This design was run with a modified .lib file in place of the original IHP SG13G2 PDK's. Gate delays, capacitances and power were changed (see the excerpt below), so these are not the results of the original IHP SG13G2. The PDK's .lef, .gds and wire RC files are unchanged.

`src/rtl/whack_button_conditioner_if.sv`:
```
// Press-event handshake between the button conditioner and the game core.
// The producer raises evt_valid with a stable index until the consumer acks.
interface whack_button_conditioner_if #(
    parameter int NUM_BTN = 4
);
    localparam int IDX_W = $clog2(NUM_BTN);

    logic             evt_valid;
    logic [IDX_W-1:0] evt_idx;
    logic             evt_multi;
    logic             evt_ack;

    modport master (
        output evt_valid,
        output evt_idx,
        output evt_multi,
        input  evt_ack
    );

    modport slave (
        input  evt_valid,
        input  evt_idx,
        input  evt_multi,
        output evt_ack
    );
endinterface

```
`src/rtl/whack_button_conditioner.sv`:
```
// Whack-a-mole button front end: per-button synchronizer, counter debouncer,
// rising-edge detect and a one-entry press-event register with overflow.
module whack_button_conditioner #(
    parameter int NUM_BTN         = 4,
    parameter int DEBOUNCE_CYCLES = 1000
) (
    input  logic                       clk,
    input  logic                       rst,
    input  logic [NUM_BTN-1:0]         btn_raw,
    output logic [NUM_BTN-1:0]         btn_level,
    whack_button_conditioner_if.master evt,
    output logic                       overflow,
    input  logic                       clear_overflow
);
    localparam int IDX_W = $clog2(NUM_BTN);
    localparam int CNT_W = $clog2(DEBOUNCE_CYCLES);
    localparam logic [CNT_W-1:0] CNT_MAX = CNT_W'(DEBOUNCE_CYCLES - 1);

    logic [NUM_BTN-1:0] sync_q1;
    logic [NUM_BTN-1:0] sync_q2;
    logic [NUM_BTN-1:0] level_q;
    logic [NUM_BTN-1:0] rise;
    logic [IDX_W-1:0]   rise_idx;
    logic               rise_multi;
    logic               rise_any;
    logic               evt_valid_q;
    logic [IDX_W-1:0]   evt_idx_q;
    logic               evt_multi_q;
    logic               accept;
    logic               drop;

    always_ff @(posedge clk) begin
        if (rst) begin
            sync_q1 <= '0;
            sync_q2 <= '0;
        end else begin
            sync_q1 <= btn_raw;
            sync_q2 <= sync_q1;
        end
    end

    for (genvar i = 0; i < NUM_BTN; i++) begin : g_btn
        logic [CNT_W-1:0] cnt;
        logic             lvl;

        // Any sample agreeing with the current level restarts the count.
        always_ff @(posedge clk) begin
            if (rst) begin
                cnt <= '0;
                lvl <= 1'b0;
            end else if (sync_q2[i] == lvl) begin
                cnt <= '0;
            end else if (cnt == CNT_MAX) begin
                lvl <= sync_q2[i];
                cnt <= '0;
            end else begin
                cnt <= cnt + CNT_W'(1);
            end
        end

        assign btn_level[i] = lvl;
    end

    always_ff @(posedge clk) begin
        if (rst) begin
            level_q <= '0;
        end else begin
            level_q <= btn_level;
        end
    end

    always_comb begin
        rise     = btn_level & ~level_q;
        rise_idx = '0;
        for (int i = NUM_BTN - 1; i >= 0; i--) begin
            if (rise[i]) begin
                rise_idx = IDX_W'(i);
            end
        end
        // Clearing the lowest set bit leaves something only if two or more rose.
        rise_multi = |(rise & (rise - NUM_BTN'(1)));
        rise_any   = |rise;
        accept     = rise_any && (!evt_valid_q || evt.evt_ack);
        drop       = rise_any && evt_valid_q && !evt.evt_ack;
    end

    always_ff @(posedge clk) begin
        if (rst) begin
            evt_valid_q <= 1'b0;
            evt_idx_q   <= '0;
            evt_multi_q <= 1'b0;
        end else if (accept) begin
            evt_valid_q <= 1'b1;
            evt_idx_q   <= rise_idx;
            evt_multi_q <= rise_multi;
        end else if (evt.evt_ack) begin
            evt_valid_q <= 1'b0;
        end
    end

    always_ff @(posedge clk) begin
        if (rst) begin
            overflow <= 1'b0;
        end else if (drop) begin
            overflow <= 1'b1;
        end else if (clear_overflow) begin
            overflow <= 1'b0;
        end
    end

    assign evt.evt_valid = evt_valid_q;
    assign evt.evt_idx   = evt_idx_q;
    assign evt.evt_multi = evt_multi_q;
endmodule

```
`src/flat_wrapper.sv`:
```
// flat-port wrapper written by rule: the top's interface ports become plain ports
module whack_button_conditioner_flat 
#(
    parameter int NUM_BTN         = 4,
    parameter int DEBOUNCE_CYCLES = 1000
)
  (clk, rst, btn_raw, btn_level, overflow, clear_overflow, evt_evt_valid, evt_evt_idx, evt_evt_multi, evt_evt_ack);
  whack_button_conditioner_if #(.NUM_BTN(NUM_BTN)) evt_i ();
  input  logic clk;
  input  logic rst;
  input  logic [NUM_BTN-1:0] btn_raw;
  output logic [NUM_BTN-1:0] btn_level;
  output logic overflow;
  input  logic clear_overflow;
  output wire logic [$bits(evt_i.evt_valid)-1:0] evt_evt_valid;
  output wire logic [$bits(evt_i.evt_idx)-1:0] evt_evt_idx;
  output wire logic [$bits(evt_i.evt_multi)-1:0] evt_evt_multi;
  input wire logic [$bits(evt_i.evt_ack)-1:0] evt_evt_ack;
  assign evt_evt_valid = evt_i.evt_valid;
  assign evt_evt_idx = evt_i.evt_idx;
  assign evt_evt_multi = evt_i.evt_multi;
  assign evt_i.evt_ack = evt_evt_ack;
  whack_button_conditioner #(.NUM_BTN(NUM_BTN), .DEBOUNCE_CYCLES(DEBOUNCE_CYCLES)) u_core (.clk(clk), .rst(rst), .btn_raw(btn_raw), .btn_level(btn_level), .evt(evt_i), .overflow(overflow), .clear_overflow(clear_overflow));
endmodule
```
`config.mk`:
```
export PLATFORM = ihp-sg13g2
export DESIGN_NAME = whack_button_conditioner_flat
export DESIGN_NICKNAME = d
export VERILOG_FILES = /design/src/rtl/whack_button_conditioner_if.sv /design/src/rtl/whack_button_conditioner.sv /design/src/flat_wrapper.sv
export SDC_FILE = /design/constraint.sdc
export NUM_CORES = 1
export LEC_CHECK = 0
export ABC_AREA = 0
export BUFFER_PORTS_ARGS = -buffer_cell sg13g2_buf_2
export CORE_MARGIN = 20
export CORE_UTILIZATION = 57
export DETAILED_ROUTE_END_ITERATION = 12
export LIB_FILES = /design/modified/sg13g2_stdcell_typ_1p20V_25C.lib
export PLACE_DENSITY = 0.75
export SLEW_MARGIN = 20
export SYNTH_ARGS = -nofsm -noshare
export SYNTH_HDL_FRONTEND = slang
export SYNTH_SLANG_ARGS = --single-unit
export TNS_END_PERCENT = 100
```
`constraint.sdc`:
```
create_clock -name clk -period 1.3 [get_ports clk]
set_input_delay 0.195 -clock clk [delete_from_list [all_inputs] [get_ports clk]]
set_output_delay 0.195 -clock clk [all_outputs]
set_load 0.03 [all_outputs]
```
`ihp-sg13g2_excerpts/config.mk`:
```
# Excerpt of ihp-sg13g2/config.mk
# A value set with ?= is a default, which the design's own settings replace.
export DONT_USE_CELLS += \
sg13g2_lgcp_1 \
sg13g2_sighold \
sg13g2_slgcp_1 \
sg13g2_dfrbp_2
export IO_PLACER_V ?= Metal2
export IO_PLACER_H ?= Metal3
export CORE_MARGIN ?= 17.5
export PLACE_DENSITY ?= 0.65
export MIN_ROUTING_LAYER    ?= Metal2
export MAX_ROUTING_LAYER    ?= Metal5
```
`ihp-sg13g2_excerpts/tech.lef`:
```
# Excerpt of ihp-sg13g2/lef/sg13g2_tech.lef
LAYER Metal1
  TYPE ROUTING ;
  DIRECTION HORIZONTAL ;
  PITCH 0.42 ;
  WIDTH 0.16 ;
END Metal1
LAYER Metal2
  TYPE ROUTING ;
  DIRECTION VERTICAL ;
  PITCH 0.48 ;
  WIDTH 0.20 ;
END Metal2
LAYER Metal3
  TYPE ROUTING ;
  DIRECTION HORIZONTAL ;
  PITCH 0.42 ;
  WIDTH 0.20 ;
END Metal3
LAYER Metal4
  TYPE ROUTING ;
  DIRECTION VERTICAL ;
  PITCH 0.48 ;
  WIDTH 0.20 ;
END Metal4
LAYER Metal5
  TYPE ROUTING ;
  DIRECTION HORIZONTAL ;
  PITCH 0.42 ;
  WIDTH 0.20 ;
END Metal5
# Excerpt of ihp-sg13g2/lef/sg13g2_stdcell.lef
SITE CoreSite
  CLASS CORE ;
  SIZE 0.48 BY 3.78 ;
END CoreSite
```
`ihp-sg13g2_excerpts/setRC.tcl`:
```
# Excerpt of ihp-sg13g2/setRC.tcl
# kohm/um and pF/um, for estimates until the routed wires are extracted.
set_layer_rc -layer Metal2 -resistance 2.53519E-03 -capacitance 1.69121E-04
set_layer_rc -layer Metal3 -resistance 1.54329E-03 -capacitance 1.82832E-04
set_layer_rc -layer Metal4 -resistance 6.31424E-04 -capacitance 1.66454E-04
set_layer_rc -layer Metal5 -resistance 6.84051E-04 -capacitance 8.57431E-05
set_wire_rc -signal -resistance 2.07259E-03 -capacitance 1.73072E-04
set_wire_rc -clock -resistance 2.48603E-03 -capacitance 1.44812E-04
```
`ihp-sg13g2_excerpts/modified/cells.lib`:
```
/* modified .lib (not the original values) */
/* Excerpt of the modified library that the flow read. It holds, for a selection of cell families,
   the type with the most instances after synthesis of the first run. Some cells of the worst setup
   path after layout of the first run are included. Some of that path's arcs have their delay table,
   with only the index points near the path's slews and loads. The other tables are samples, cut to
   their first index points. Other cells, attributes and tables are omitted. */
/* /design/modified/sg13g2_stdcell_typ_1p20V_25C.lib (modified) */
library (sg13g2_stdcell_typ_1p20V_25C) {
  delay_model : table_lookup;
  capacitive_load_unit (1,pf);
  leakage_power_unit : "1pW";
  time_unit : "1ns";
  voltage_unit : "1V";
  nom_voltage : 1.2;
  power_lut_template (POWER_7x7ds1) {
    variable_1 : input_transition_time;
    variable_2 : total_output_net_capacitance;
  }
  lu_table_template (TIMING_DELAY_7x7ds1) {
    variable_1 : input_net_transition;
    variable_2 : total_output_net_capacitance;
  }
  power_lut_template (passive_POWER_7x1ds1) {
    variable_1 : input_transition_time;
  }
  cell (sg13g2_a21oi_1) {
    area : 9.072;
    cell_leakage_power : 116.767;
    pin (Y) {
      direction : "output";
      function : "!((A1*A2)+B1)";
      max_capacitance : 0.3;
      timing () {
        related_pin : "A1";
        timing_sense : negative_unate;
        timing_type : combinational;
        cell_rise (TIMING_DELAY_7x7ds1) {
          index_1 ("0.0186, 0.0966, 0.174");
          index_2 ("0.001, 0.0234");
          values ( \
            "0.0548849, 0.209083", \
            "0.0849979, 0.24706", \
            "0.101482, 0.278989" \
          );
        }
      }
    }
    pin (A1) {
      direction : "input";
      capacitance : 0.00301392;
      rise_capacitance : 0.00298592;
      fall_capacitance : 0.00304192;
    }
    pin (A2) {
      direction : "input";
      capacitance : 0.00304949;
      rise_capacitance : 0.00309582;
      fall_capacitance : 0.00300316;
    }
    pin (B1) {
      direction : "input";
      capacitance : 0.00287829;
      rise_capacitance : 0.0029488;
      fall_capacitance : 0.00280779;
    }
  }
  cell (sg13g2_and2_1) {
    area : 9.072;
    cell_leakage_power : 114.216;
    pin (X) {
      direction : "output";
      function : "(A*B)";
      max_capacitance : 0.3;
      timing () {
        related_pin : "A";
        timing_sense : positive_unate;
        timing_type : combinational;
        cell_rise (TIMING_DELAY_7x7ds1) {
          index_1 ("0.0186, 0.0966, 0.174");
          index_2 ("0.001, 0.0234, 0.039");
          values ( \
            "0.0603307, 0.122925, 0.162694", \
            "0.0896234, 0.153103, 0.192804", \
            "0.108846, 0.173077, 0.212984" \
          );
        }
      }
    }
    pin (A) {
      direction : "input";
      capacitance : 0.00315277;
      rise_capacitance : 0.00315502;
      fall_capacitance : 0.00315052;
    }
    pin (B) {
      direction : "input";
      capacitance : 0.00314479;
      rise_capacitance : 0.00321098;
      fall_capacitance : 0.0030786;
    }
  }
  cell (sg13g2_buf_1) {
    area : 7.2576;
    cell_leakage_power : 119.142;
    pin (X) {
      direction : "output";
      function : "A";
      max_capacitance : 0.3;
      timing () {
        related_pin : "A";
        timing_sense : positive_unate;
        timing_type : combinational;
        cell_rise (TIMING_DELAY_7x7ds1) {
          index_1 ("0.0966, 0.174");
          index_2 ("0.001, 0.0234");
          values ( \
            "0.0721876, 0.129828", \
            "0.0902956, 0.148578" \
          );
        }
      }
    }
    pin (A) {
      direction : "input";
      capacitance : 0.00314611;
      rise_capacitance : 0.00318689;
      fall_capacitance : 0.00310533;
    }
  }
  cell (sg13g2_dfrbpq_1) {
    area : 48.9888;
    cell_leakage_power : 536.042;
    pin (Q) {
      direction : "output";
      function : "IQ";
      max_capacitance : 0.3;
      timing () {
        related_pin : "CLK";
        timing_sense : non_unate;
        timing_type : rising_edge;
        cell_rise (TIMING_DELAY_7x7ds1) {
          index_1 ("0.0186, 0.0966");
          index_2 ("0.001, 0.0234");
          values ( \
            "0.159438, 0.225987", \
            "0.197761, 0.264896" \
          );
        }
      }
    }
    pin (CLK) {
      direction : "input";
      capacitance : 0.00365598;
      rise_capacitance : 0.00391954;
      fall_capacitance : 0.00334848;
      internal_power () {
        rise_power (passive_POWER_7x1ds1) {
          index_1 ("0.0186, 0.0966");
          values ( \
            "0.0130352, 0.0125794" \
          );
        }
      }
    }
    pin (D) {
      direction : "input";
      capacitance : 0.0018739;
      rise_capacitance : 0.00186058;
      fall_capacitance : 0.00188723;
    }
    pin (RESET_B) {
      direction : "input";
      capacitance : 0.00671439;
      rise_capacitance : 0.0067275;
      fall_capacitance : 0.00670346;
    }
    ff (IQ,IQN) {
      clear : "RESET_B'";
      clocked_on : "CLK";
      next_state : "D";
    }
  }
  cell (sg13g2_inv_1) {
    area : 5.4432;
    cell_leakage_power : 58.593;
    pin (Y) {
      direction : "output";
      function : "!(A)";
      max_capacitance : 0.3;
      timing () {
        related_pin : "A";
        timing_sense : negative_unate;
        timing_type : combinational;
        cell_rise (TIMING_DELAY_7x7ds1) {
          index_1 ("0.0186, 0.0966, 0.174");
          index_2 ("0.001, 0.0234");
          values ( \
            "0.0168631, 0.0696155", \
            "0.0326634, 0.104451", \
            "0.0405566, 0.132045" \
          );
        }
      }
    }
    pin (A) {
      direction : "input";
      capacitance : 0.00326889;
      rise_capacitance : 0.00332789;
      fall_capacitance : 0.00320991;
    }
  }
  cell (sg13g2_nand2_1) {
    area : 7.2576;
    cell_leakage_power : 76.3709;
    pin (Y) {
      direction : "output";
      function : "!(A*B)";
      max_capacitance : 0.3;
    }
    pin (A) {
      direction : "input";
      capacitance : 0.00320338;
      rise_capacitance : 0.00324968;
      fall_capacitance : 0.00315708;
    }
    pin (B) {
      direction : "input";
      capacitance : 0.00330571;
      rise_capacitance : 0.00343659;
      fall_capacitance : 0.00317482;
    }
  }
  cell (sg13g2_nand2b_1) {
    area : 9.072;
    pin (Y) {
      direction : "output";
      function : "!(!A_N*B)";
      max_capacitance : 0.3;
      timing () {
        related_pin : "A_N";
        timing_sense : positive_unate;
        timing_type : combinational;
        cell_rise (TIMING_DELAY_7x7ds1) {
          index_1 ("0.174, 0.3294, 0.6408");
          index_2 ("0.0234, 0.039");
          values ( \
            "0.143692, 0.179912", \
            "0.170151, 0.206298", \
            "0.208534, 0.244478" \
          );
        }
      }
    }
    pin (A_N) {
      direction : "input";
      capacitance : 0.00248882;
      rise_capacitance : 0.00252203;
      fall_capacitance : 0.00245561;
    }
    pin (B) {
      direction : "input";
      capacitance : 0.00335816;
      rise_capacitance : 0.00348952;
      fall_capacitance : 0.00322681;
    }
  }
  cell (sg13g2_nand4_1) {
    area : 10.8864;
    pin (Y) {
      direction : "output";
      function : "!(A*B*C*D)";
      max_capacitance : 0.3;
      timing () {
        related_pin : "C";
        timing_sense : negative_unate;
        timing_type : combinational;
        cell_fall (TIMING_DELAY_7x7ds1) {
          index_1 ("0.0186, 0.0966");
          index_2 ("0.001, 0.0234, 0.039");
          values ( \
            "0.0657275, 0.213405, 0.315085", \
            "0.0870172, 0.238295, 0.340322" \
          );
        }
      }
    }
    pin (A) {
      direction : "input";
      capacitance : 0.00318684;
      rise_capacitance : 0.00322174;
      fall_capacitance : 0.00315193;
    }
    pin (B) {
      direction : "input";
      capacitance : 0.00334148;
      rise_capacitance : 0.00344875;
      fall_capacitance : 0.0032342;
    }
    pin (C) {
      direction : "input";
      capacitance : 0.00336227;
      rise_capacitance : 0.00348365;
      fall_capacitance : 0.00324089;
    }
    pin (D) {
      direction : "input";
      capacitance : 0.00332927;
      rise_capacitance : 0.00346461;
      fall_capacitance : 0.00319394;
    }
  }
  cell (sg13g2_nor2_1) {
    area : 7.2576;
    cell_leakage_power : 90.3866;
    pin (Y) {
      direction : "output";
      function : "!(A+B)";
      max_capacitance : 0.3;
      timing () {
        related_pin : "A";
        timing_sense : negative_unate;
        timing_type : combinational;
        cell_fall (TIMING_DELAY_7x7ds1) {
          index_1 ("0.0186, 0.0966, 0.174");
          index_2 ("0.001, 0.0234");
          values ( \
            "0.0329426, 0.100424", \
            "0.0673821, 0.161454", \
            "0.0871319, 0.207825" \
          );
        }
      }
      internal_power () {
        related_pin : "B";
        rise_power (POWER_7x7ds1) {
          index_1 ("0.0186, 0.0966, 0.174");
          index_2 ("0.001, 0.0234");
          values ( \
            "0.0029629, 0.00351708", \
            "0.00285225, 0.00318111", \
            "0.00305664, 0.00315177" \
          );
        }
      }
    }
    pin (A) {
      direction : "input";
      capacitance : 0.00370963;
      rise_capacitance : 0.00367486;
      fall_capacitance : 0.0037444;
    }
    pin (B) {
      direction : "input";
      capacitance : 0.00356125;
      rise_capacitance : 0.00365118;
      fall_capacitance : 0.00347131;
    }
  }
  cell (sg13g2_nor4_2) {
    area : 21.7728;
    pin (Y) {
      direction : "output";
      function : "!(A+B+C+D)";
      max_capacitance : 0.6;
      timing () {
        related_pin : "B";
        timing_sense : negative_unate;
        timing_type : combinational;
        cell_rise (TIMING_DELAY_7x7ds1) {
          index_1 ("0.0186, 0.0966, 0.174, 0.3294");
          index_2 ("0.001, 0.0468, 0.078");
          values ( \
            "0.139387, 0.499384, 0.741097", \
            "0.172621, 0.534359, 0.776556", \
            "0.194252, 0.562176, 0.804885", \
            "0.224056, 0.614923, 0.858938" \
          );
        }
      }
    }
    pin (A) {
      direction : "input";
      capacitance : 0.00702583;
      rise_capacitance : 0.00694467;
      fall_capacitance : 0.00710699;
    }
    pin (B) {
      direction : "input";
      capacitance : 0.00697494;
      rise_capacitance : 0.00695377;
      fall_capacitance : 0.00699609;
    }
    pin (C) {
      direction : "input";
      capacitance : 0.00691991;
      rise_capacitance : 0.00695418;
      fall_capacitance : 0.00688564;
    }
    pin (D) {
      direction : "input";
      capacitance : 0.00675144;
      rise_capacitance : 0.00697679;
      fall_capacitance : 0.0065261;
    }
  }
  cell (sg13g2_o21ai_1) {
    area : 9.072;
    cell_leakage_power : 97.5128;
    pin (Y) {
      direction : "output";
      function : "!((A1+A2)*B1)";
      max_capacitance : 0.3;
      timing () {
        related_pin : "A1";
        timing_sense : negative_unate;
        timing_type : combinational;
        cell_rise (TIMING_DELAY_7x7ds1) {
          index_1 ("0.0186, 0.0966, 0.174");
          index_2 ("0.001, 0.0234");
          values ( \
            "0.0668415, 0.223627", \
            "0.0953483, 0.256032", \
            "0.113884, 0.283765" \
          );
        }
      }
    }
    pin (A1) {
      direction : "input";
      capacitance : 0.00445045;
      rise_capacitance : 0.00457272;
      fall_capacitance : 0.00432817;
    }
    pin (A2) {
      direction : "input";
      capacitance : 0.00440959;
      rise_capacitance : 0.00465635;
      fall_capacitance : 0.00416283;
    }
    pin (B1) {
      direction : "input";
      capacitance : 0.00423671;
      rise_capacitance : 0.0043555;
      fall_capacitance : 0.00411792;
    }
  }
  cell (sg13g2_tiehi) {
    area : 7.2576;
    cell_leakage_power : 36.001;
    pin (L_HI) {
      direction : "output";
      function : "1";
    }
  }
  cell (sg13g2_xnor2_1) {
    area : 14.5152;
    cell_leakage_power : 214.244;
    pin (Y) {
      direction : "output";
      function : "!(A^B)";
      max_capacitance : 0.3;
      timing () {
        related_pin : "A";
        timing_sense : non_unate;
        timing_type : combinational;
        cell_rise (TIMING_DELAY_7x7ds1) {
          index_1 ("0.0186, 0.0966");
          index_2 ("0.001, 0.0234, 0.039");
          values ( \
            "0.0718029, 0.246068, 0.364778", \
            "0.108158, 0.28853, 0.40772" \
          );
        }
      }
      internal_power () {
        related_pin : "B";
        rise_power (POWER_7x7ds1) {
          index_1 ("0.0186, 0.0966");
          index_2 ("0.001, 0.0234, 0.039");
          values ( \
            "0.00763647, 0.00760474, 0.00743148", \
            "0.00731277, 0.00746412, 0.00742734" \
          );
        }
      }
    }
    pin (A) {
      direction : "input";
      capacitance : 0.00579044;
      rise_capacitance : 0.00582463;
      fall_capacitance : 0.00575626;
    }
    pin (B) {
      direction : "input";
      capacitance : 0.00524096;
      rise_capacitance : 0.0052629;
      fall_capacitance : 0.00521902;
    }
  }
}
```
(results with the modified .lib)
After elaboration in Yosys (flattened, before gate mapping)
Cells that the tools add are included.
- register bits: 61
- bits of input ports: 8
- output and inout bits: 9
- $add $sub $neg: 5
- eq/ne operators: 8
- muxes and demuxes: 8
- bitwise gates (word level): 7
- reductions and logical operators: 18
- operators with widths (cell ; count):
    $add A10 B1 Y10 const B ; 4
    $eq A10 B10 Y1 const B ; 4
    $reduce_or A3 Y1 ; 4
    $and A4 B4 Y4 ; 2
    $mux W2 ; 4
    $reduce_and A2 Y1 ; 4
    $reduce_or A4 Y1 ; 2
    $eq A1 B1 Y1 ; 4
    $mux W1 ; 4
    $not A1 Y1 ; 4
    $not A4 Y4 ; 1
    $reduce_bool A2 Y1 ; 2
    $sub A4 B1 Y4 const B ; 1
    $logic_and A1 B1 Y1 ; 3
    $logic_not A1 Y1 ; 2
    $logic_or A1 B1 Y1 ; 1

Depth between registers and ports, before layout
Gate-level depths: netlist of the first run.
- word-level depth: 6
- mapped depth: 5
- mapped depth without buffers: 4

Least setup slack after synthesis of the first run
Ideal clock, no wire load.
- kind: register -> register
- start point: register u_core.evt_valid_q (netlist: u_core.evt.evt_valid)
- end point: register u_core.evt_multi_q (netlist: u_core.evt.evt_multi)
- setup time: 0.154 ns
- arrival: 0.808 ns
- data required time: 1.146 ns
- slack: 0.338 ns
- cell stages (with the launch flop): 4
- path buffers: 0
- cell sequence: dfrbpq_1 > nor2b_2 > nor4_1 > nor4_1
- cells in the longest elaborated chain, start to end: 3
- ends and longest elaborated chain (element ; line ; RTL):
    start: declaration ; whack_button_conditioner.sv:26 ; logic evt_valid_q;
    start signal: assignment ; whack_button_conditioner.sv:89 ; evt_valid_q <= 1'b0;
    start signal: assignment ; whack_button_conditioner.sv:93 ; evt_valid_q <= 1'b1;
    start signal: assignment ; whack_button_conditioner.sv:97 ; evt_valid_q <= 1'b0;
    $logic_not A1 Y1 ; whack_button_conditioner.sv:83 ; accept = rise_any && (!evt_valid_q || evt.evt_ack);
    $logic_or A1 B1 Y1 ; whack_button_conditioner.sv:83 ;
    $logic_and A1 B1 Y1 ; whack_button_conditioner.sv:83 ;
    end signal: assignment ; whack_button_conditioner.sv:95 ; evt_multi_q <= rise_multi;
    end: declaration ; whack_button_conditioner.sv:28 ; logic evt_multi_q;
Every way passes these cells.
A chain may end at the register's enable or synchronous reset.

Worst setup path after layout of the first run
- start point: register u_core.g_btn[1].cnt[7]
- end point: register u_core.g_btn[1].cnt[7]
- cells in the longest elaborated chain, start to end: 2
- elaborated cells on any way between the ends: 3
- ends and longest elaborated chain (element ; line ; RTL):
    start: declaration ; whack_button_conditioner.sv:43 ; logic [CNT_W-1:0] cnt;
    start signal: assignment ; whack_button_conditioner.sv:57 ; cnt <= cnt + CNT_W'(1);
    branches (longest 2 deep; another with $add A10 B1 Y10) ; -- ;
Parallel ways; which one is timed is not known.

The excerpt's cells in the synthesized netlist of the first run
- instances and area (cell type ; count ; area of all instances (µm²)):
    dfrbpq_1 ; 61 ; 2988.3
    nor2_1 ; 48 ; 348.4
    xnor2_1 ; 21 ; 304.8
    nand2_1 ; 13 ; 94.3
    nand2b_1 ; 11 ; 99.8
    nand4_1 ; 10 ; 108.9
    and2_1 ; 9 ; 81.6
    a21oi_1 ; 6 ; 54.4
    buf_1 ; 6 ; 43.5
    o21ai_1 ; 3 ; 27.2
    nor4_2 ; 1 ; 21.8
    tiehi ; 1 ; 7.3
    inv_1 ; 1 ; 5.4
    types not in the excerpt (11) ; 68 ; 807.4
    total ; 259 ; 4993.2

Worst setup path after layout of the first run, arc by arc
With extracted wires. A load is pins plus wire; the timer also models wire resistance, so a delay can differ from the table's value at that load.
- kind: register -> register
- clock arrival at the launching flip-flop: 0.3234 ns
- arc by arc (cell type ; pins ; edges ; input wire delay (ns) ; input transition (ns) ; load capacitance (pF) ; cell delay (ns)):
    dfrbpq_1 ; CLK->Q ; rise->rise ; 0.0000 ; 0.0278 ; 0.0213 ; 0.2242
    nand4_1 ; C->Y ; rise->fall ; 0.0002 ; 0.0954 ; 0.0124 ; 0.1639
    nor4_2 ; B->Y ; fall->rise ; 0.0002 ; 0.1416 ; 0.0126 ; 0.2779
    nand2b_1 ; A_N->Y ; rise->rise ; 0.0001 ; 0.2211 ; 0.0278 ; 0.1618
    buf_1 ; A->X ; rise->rise ; 0.0003 ; 0.1050 ; 0.0172 ; 0.1158
    nor2_1 ; A->Y ; rise->fall ; 0.0001 ; 0.0684 ; 0.0027 ; 0.0614
- arrival: 1.3293 ns
- data required time: 1.5028 ns
- slack: 0.1734 ns

(results with the modified .lib)
==> flow_metrics.py, run 1 <==
metrics = {
    "placement": {
        "placed_cells": 335,
        "dp.final_hpwl_um": 4680,
        "pre_cts_ws_ps": 199,
        "globalplace.congestion": 0.488,
        "placement.io_buffers": 16,
    },
    "timing": {
        "final_min_period_over_clock_period": 0.867,
        "worst_slew_pin_slew_ps": 221,
        "finalHoldViolations": 0,
        "setup_viol": 0,
        "drv_fanout": 1,
        "layout_min_cycle_time_ps": 1130,
        "max_clock_freq_ghz": 0.888,
        "postLayoutSetupSlackWorst_ps": 173,
        "final.setup.tns_ps": 0,
        "max_slew_headroom": 0.912,
        "grt_setup_unrepaired": "no",
        "fin_skew_ps": 11.1,
        "maxSlewViolCount": 0,
        "holdWs_ps": 33.7,
    },
    "route": {
        "drt_first_iter_violations": 103,
        "wl_metal3_um": 2610,
        "totalWireLength_um": 6160,
        "routed-wl-metal4_um": 120,
        "drc_errors": 0,
        "vias_per_cell": 5.07,
        "route.detailed.wl_per_inst_um": 17.3,
        "post_route_antenna_net_violation_count": 0,
        "routedLengthmetal2_um": 3430,
        "drt_pass1_iterations": 4,
        "num_vias": 1801,
    },
    "global_route": {
        "largest_net_degree_at_the_start_of_global_routing": 17,
        "grt_pass1_vias": 1834,
        "grt_remaining_overflow": 0,
        "grt_usage": 0.0539,
        "wire_length_of_the_first_global_routing_pass_um": 10500,
        "grt_antenna_before_repair": 0,
    },
    "cells_and_area": {
        "area.growth.synth_to_final_pct": 19.9,
        "nets": 362,
        "post_layout_nonfiller_instances": 355,
        "antenna_cells": 0,
        "drive_above_1_share": 0.121,
        "commonest_non_fill_non_tap_cells_in_the_layout": "sg13g2_dfrbpq_1 (61), sg13g2_tiehi (61), sg13g2_nor2_1 (48)",
    },
    "worst_setup_path": {
        "timing.critical_path.fanout_max": 6,
        "data_required_critical_path_ps": 1500,
        "ff2ff_path_depth": 5,
        "reg2reg_start": "u_core.g_btn[1].cnt[7]",
        "cp-end-kind": "flip-flop",
        "timing.critical_path.cells": "nand4_1, nor4_2, nand2b_1, buf_1, nor2_1",
        "critical_path.reg2reg.endpoint": "u_core.g_btn[1].cnt[7]",
        "worst-endpoint-arrival_ps": 1330,
        "crit_path_top_delay_cell": "sg13g2_nor4_2",
        "start_kind": "flip-flop",
        "cpLargestDelayFamily": "simple AND/OR/NAND/NOR gates",
        "critical_path.max_stage_delay_ps": 280,
        "worstPathBufferInverterCount": 1,
        "crit_type": "flip-flop to flip-flop",
        "r2r_slack_ps": 170,
    },
    "synth": {
        "synth_seq_cells": 61,
        "syn_area_um2": 4990,
        "synth_warn": 1,
        "synth.top_cells.by_area": "sg13g2_dfrbpq_1 (60%), sg13g2_nor2_1 (7.0%), sg13g2_xnor2_1 (6.1%)",
        "yosysSeqAreaShare": 0.598,
        "synth_area_per_cell_um2": 19.3,
        "post-synth-top-area-fraction": 0.598,
        "synthDominantAreaCellType": "sg13g2_dfrbpq_1",
        "syn_inst": 259,
        "yosys.cell_types.count": 24,
    },
    "die": {
        "total_die_area_um2": 17800,
        "initial_core_util": 0.591,
        "die_width_um": 134,
        "design.portCount": 17,
        "die_y_um": 134,
        "floorplan.tapcells": 0,
        "design.core.area_um2": 8450,
        "rows": 24,
    },
    "min_path": {
        "worst_hold_startpoint": "btn_raw[1]",
        "hold_path_depth": 2,
        "hold_path.class": "input port to flip-flop",
        "holdPathEnd": "u_core.sync_q1[1]",
    },
    "flow_run": {
        "max_cap_viol_count": 0,
    },
    "power_and_ir_drop": {
        "ir_drop_uv": 4920,
        "power-per-cell-area_nw_per_um2": 872,
        "leakage_nw": 140,
    },
    "cts": {
        "h-tree-depth": 4,
        "post_cts.repair.setup_buffers": 0,
        "numClockSinks": 61,
        "cts.reportedPaths.clkPinSlew_ps": 30,
        "cts-hold-fix-buffers": 0,
        "clk_path_buf_depth": 2,
        "clock_latency_of_the_later_clocked_register_in_the_worst_skew_pair_ps": 330,
        "cts_resized": 0,
        "tritoncts.num_buffers": 17,
        "root_buffer": "sg13g2_buf_4",
        "cts_tree": "built",
    },
    "status": {
        "failed_checks": "max-fanout violations",
        "run_status": "finished, violations left",
    },
}
## kinds of logic (layout without fill, tap and decap cells)
kind of cell | after synthesis | count (layout) | synth area share
AOI/OAI and AO/OA | 10 | 10 | 0.0185
DFF | 61 | 61 | 0.598
other | 1 | 61 | 0.00145
and+or+nand+nor | 137 | 137 | 0.247
xor gates and xnor gates | 42 | 42 | 0.122
buffers and inverters | 8 | 44 | 0.0127
## report_power, final
group | internal (mW) | switching [mW]
sequential | 3.02 | 0.00553
combinational | 0.0258 | 0.0458
clock | 1.51 | 0.618
total | 4.55 | 0.670
## stage by stage
step            util  power (mW)  cell area (um2)
2_1_floorplan      -        3.10             5430
3_3_place_gp   0.659        3.12             5570
3_5_place_dp   0.659        3.12             5570
4_1_cts        0.709        5.25             5990
5_1_grt        0.709        5.35             5990
6_report       0.709        5.22             5990
## sequential cells by signal (all words and copies together), names as in the netlist
signal,cells
u_core.g_btn.cnt,40
u_core.g_btn.lvl,4
u_core.level_q,4
u_core.sync_q1,4
u_core.sync_q2,4
u_core.evt.evt_idx,2
u_core.evt.evt_multi,1
u_core.evt.evt_valid,1
u_core.overflow,1
## worst reg2reg max path, delay by kind of cell, from the launching register on
family	cells	stage delay (ps)
buffers and inverters	1	120
DFF	1	220
and+or+nand+nor	4	660
## synthesized netlist by cell type (all sizes together)
| master | number |
|---|---|
| xnor2 | 21 |
| and3 | 3 |
| a22oi | 1 |
| nand2 | 16 |
| nor2b | 15 |
| nand3 | 12 |
| nor3 | 3 |
| inv | 1 |
| nand2b | 11 |
| tiehi | 1 |
| nor4 | 3 |
| dfrbpq | 61 |
| o21ai | 3 |
| nand4 | 10 |
| a21oi | 6 |
| xor2 | 21 |
| and2 | 9 |
| buf | 7 |
| and4 | 7 |
| nor2 | 48 |
## how the worst max path moves through the flow
stage                     cells past startpoint                      to                   start  slack (ps)
after floorplan                               3    u_core.evt.evt_multi    u_core.evt.evt_valid         340
after global placement                        5  u_core.g_btn[1].cnt[7]  u_core.g_btn[1].cnt[7]         240
after detailed placement                      5  u_core.g_btn[1].cnt[7]  u_core.g_btn[1].cnt[7]         200
after CTS                                     5  u_core.g_btn[1].cnt[7]  u_core.g_btn[1].cnt[7]         170
after global routing                          5  u_core.g_btn[1].cnt[6]  u_core.g_btn[1].cnt[7]          60
final                                         5  u_core.g_btn[1].cnt[7]  u_core.g_btn[1].cnt[7]         170
## final cells by class
type | instances | area [um2]
sequential | 61 | 2990
fill | 401 | 2460
multi-input combinational | 189 | 1930
tie | 61 | 443
clock buffer | 20 | 419
timing repair buffer | 23 | 196
inverter | 1 | 5.44
## per-layer routing
| layer | track usage | share of wire |
|---|---|---|
| Metal2 | 0.146 | 0.56 |
| Metal3 | 0.0788 | 0.42 |
| Metal5 | 0 | 0 |
| Metal4 | 0 | 0.019 |
Power figures use the tool's default switching activity.
==> inputs of run 2 (changes only) <==
--- a/config.mk
+++ b/config.mk
@@ -7,10 +7,12 @@
 export LEC_CHECK = 0
 export ABC_AREA = 0
 export BUFFER_PORTS_ARGS = -buffer_cell sg13g2_buf_2
+export CORE_ASPECT_RATIO = 1.25
 export CORE_MARGIN = 20
 export CORE_UTILIZATION = 57
 export DETAILED_ROUTE_END_ITERATION = 12
 export LIB_FILES = /design/modified/sg13g2_stdcell_typ_1p20V_25C.lib
+export MAX_ROUTING_LAYER = Metal4
 export PLACE_DENSITY = 0.75
 export SLEW_MARGIN = 20
 export SYNTH_ARGS = -nofsm -noshare
(results with the modified .lib)
==> flow_metrics.py, run 2 (synthesis gave the netlist of run 1 again) <==
metrics = {
    "die": {
        "rows": 26,
        "total_die_area_um2": 17900,
        "design.core.area_um2": 8210,
        "die_width_um": 124,
        "design.portCount": 17,
        "floorplan.tapcells": 0,
        "die_y_um": 145,
        "initial_core_util": 0.608,
    },
    "route": {
        "routedLengthmetal2_um": 3590,
        "vias_per_cell": 4.95,
        "route.detailed.wl_per_inst_um": 17.4,
        "num_vias": 1766,
        "post_route_antenna_net_violation_count": 0,
        "wl_metal3_um": 2550,
        "totalWireLength_um": 6210,
        "routed-wl-metal4_um": 68,
        "drt_first_iter_violations": 62,
        "drt_pass1_iterations": 4,
        "drc_errors": 0,
        "highest_layer": "Metal4",
    },
    "worst_setup_path": {
        "r2r_slack_ps": 190,
        "ff2ff_path_depth": 5,
        "cp-end-kind": "flip-flop",
        "start_kind": "flip-flop",
        "worst-endpoint-arrival_ps": 1310,
        "timing.critical_path.fanout_max": 5,
        "crit_type": "flip-flop to flip-flop",
        "data_required_critical_path_ps": 1500,
    },
    "min_path": {
        "hold_path.class": "input port to flip-flop",
        "hold_path_depth": 2,
    },
    "power_and_ir_drop": {
        "power.share.clock": 0.409,
        "swShare": 0.131,
        "power-per-cell-area_nw_per_um2": 873,
        "total_switching_power_mw": 0.686,
        "leakage_nw": 131,
        "p_int_mw": 4.55,
        "ir_drop_uv": 4540,
        "power.sequential.fraction": 0.577,
        "comb_power_share": 0.014,
    },
    "cts": {
        "numClockSinks": 61,
        "cts-hold-fix-buffers": 0,
        "root_buffer": "sg13g2_buf_4",
        "clk_path_buf_depth": 2,
        "cts.reportedPaths.clkPinSlew_ps": 30,
        "clock_latency_of_the_later_clocked_register_in_the_worst_skew_pair_ps": 320,
        "post_cts.repair.setup_buffers": 0,
        "h-tree-depth": 4,
        "cts_resized": 0,
        "cts_tree": "built",
        "tritoncts.num_buffers": 17,
    },
    "timing": {
        "holdWs_ps": 25.8,
        "grt_setup_unrepaired": "no",
        "finalHoldViolations": 0,
        "final.setup.tns_ps": 0,
        "max_slew_headroom": 0.911,
        "drv_fanout": 1,
        "layout_min_cycle_time_ps": 1110,
        "worst_slew_pin_slew_ps": 222,
        "maxSlewViolCount": 0,
        "final_min_period_over_clock_period": 0.853,
        "max_clock_freq_ghz": 0.902,
        "setup_viol": 0,
        "fin_skew_ps": 3.99,
    },
    "cells_and_area": {
        "antenna_cells": 0,
        "drive_above_1_share": 0.123,
        "flip_flop_count_of_the_largest_register_all_copies_and_words_added": 40,
        "area.growth.synth_to_final_pct": 20.2,
        "commonest_non_fill_non_tap_cells_in_the_layout": "sg13g2_dfrbpq_1 (61), sg13g2_tiehi (61), sg13g2_nor2_1 (48)",
        "nets": 364,
        "top_register": "u_core.g_btn.cnt",
    },
    "global_route": {
        "wire_length_of_the_first_global_routing_pass_um": 10400,
        "grt_antenna_before_repair": 0,
        "grt_usage": 0.0713,
        "largest_net_degree_at_the_start_of_global_routing": 17,
        "grt_remaining_overflow": 0,
        "grt_pass1_vias": 1807,
    },
    "placement": {
        "globalplace.congestion": 0.613,
        "dp.final_hpwl_um": 4560,
        "placement.io_buffers": 16,
    },
    "status": {
        "run_status": "finished, violations left",
        "failed_checks": "max-fanout violations",
    },
    "flow_run": {
        "max_cap_viol_count": 0,
    },
}
==> run 2: power groups by stage <==
stage          sequential [mW]  clock (mW)  combinational, mW
5_1_grt                   3.02        2.23             0.0841
4_1_cts                   3.02        2.17             0.0714
3_5_place_dp              3.05           0             0.0710
2_1_floorplan             3.05           0             0.0506
3_3_place_gp              3.05           0             0.0701
6_report                  3.02        2.14             0.0742
==> run 2: routing by layer <==
metal	vias to the layer above	GRT usage
Metal1	1035	-
Metal3	16	0.0737
Metal5	-	-
Metal2	715	0.140
Metal4	0	0
==> run 2: layout make-up <==
type,count,area [um2]
clock buffer,20,419
tie,61,443
fill,374,2210
multi-input combinational,189,1930
timing repair buffer,25,212
inverter,1,5.44
sequential,61,2990
==> run 2: path summary, 6_finish.rpt <==
| kind | end | from |
|---|---|---|
| worst min register to register | u_core.sync_q2[3] | u_core.sync_q1[3] |
| worst max register to register | u_core.g_btn[1].cnt[8] | u_core.g_btn[1].cnt[7] |
| worst min-delay path | u_core.sync_q1[2] | rst |
| worst max-delay path | u_core.g_btn[1].cnt[8] | u_core.g_btn[1].cnt[7] |
==> run 2: stage by stage <==
stage / std cells / util / area, um2 / setup WS [ps] / total power [mW]
floorplan: 319 / - / 5430 / 338 / 3.10
global placement: 337 / 0.680 / 5580 / 238 / 3.12
detailed placement: 337 / 0.680 / 5580 / 208 / 3.12
CTS: 357 / 0.731 / 6000 / 177 / 5.27
global route: 357 / 0.731 / 6000 / 21.2 / 5.33
finish: 357 / 0.731 / 6000 / 191 / 5.24
==> run 2: critical path, stage by stage, from the launching register on <==
cell and delay [ps]:
sg13g2_dfrbpq_1 220, sg13g2_nand4_1 150, sg13g2_nor4_2 270, sg13g2_nand2b_1 150, sg13g2_buf_1 130, sg13g2_nor2_1 70
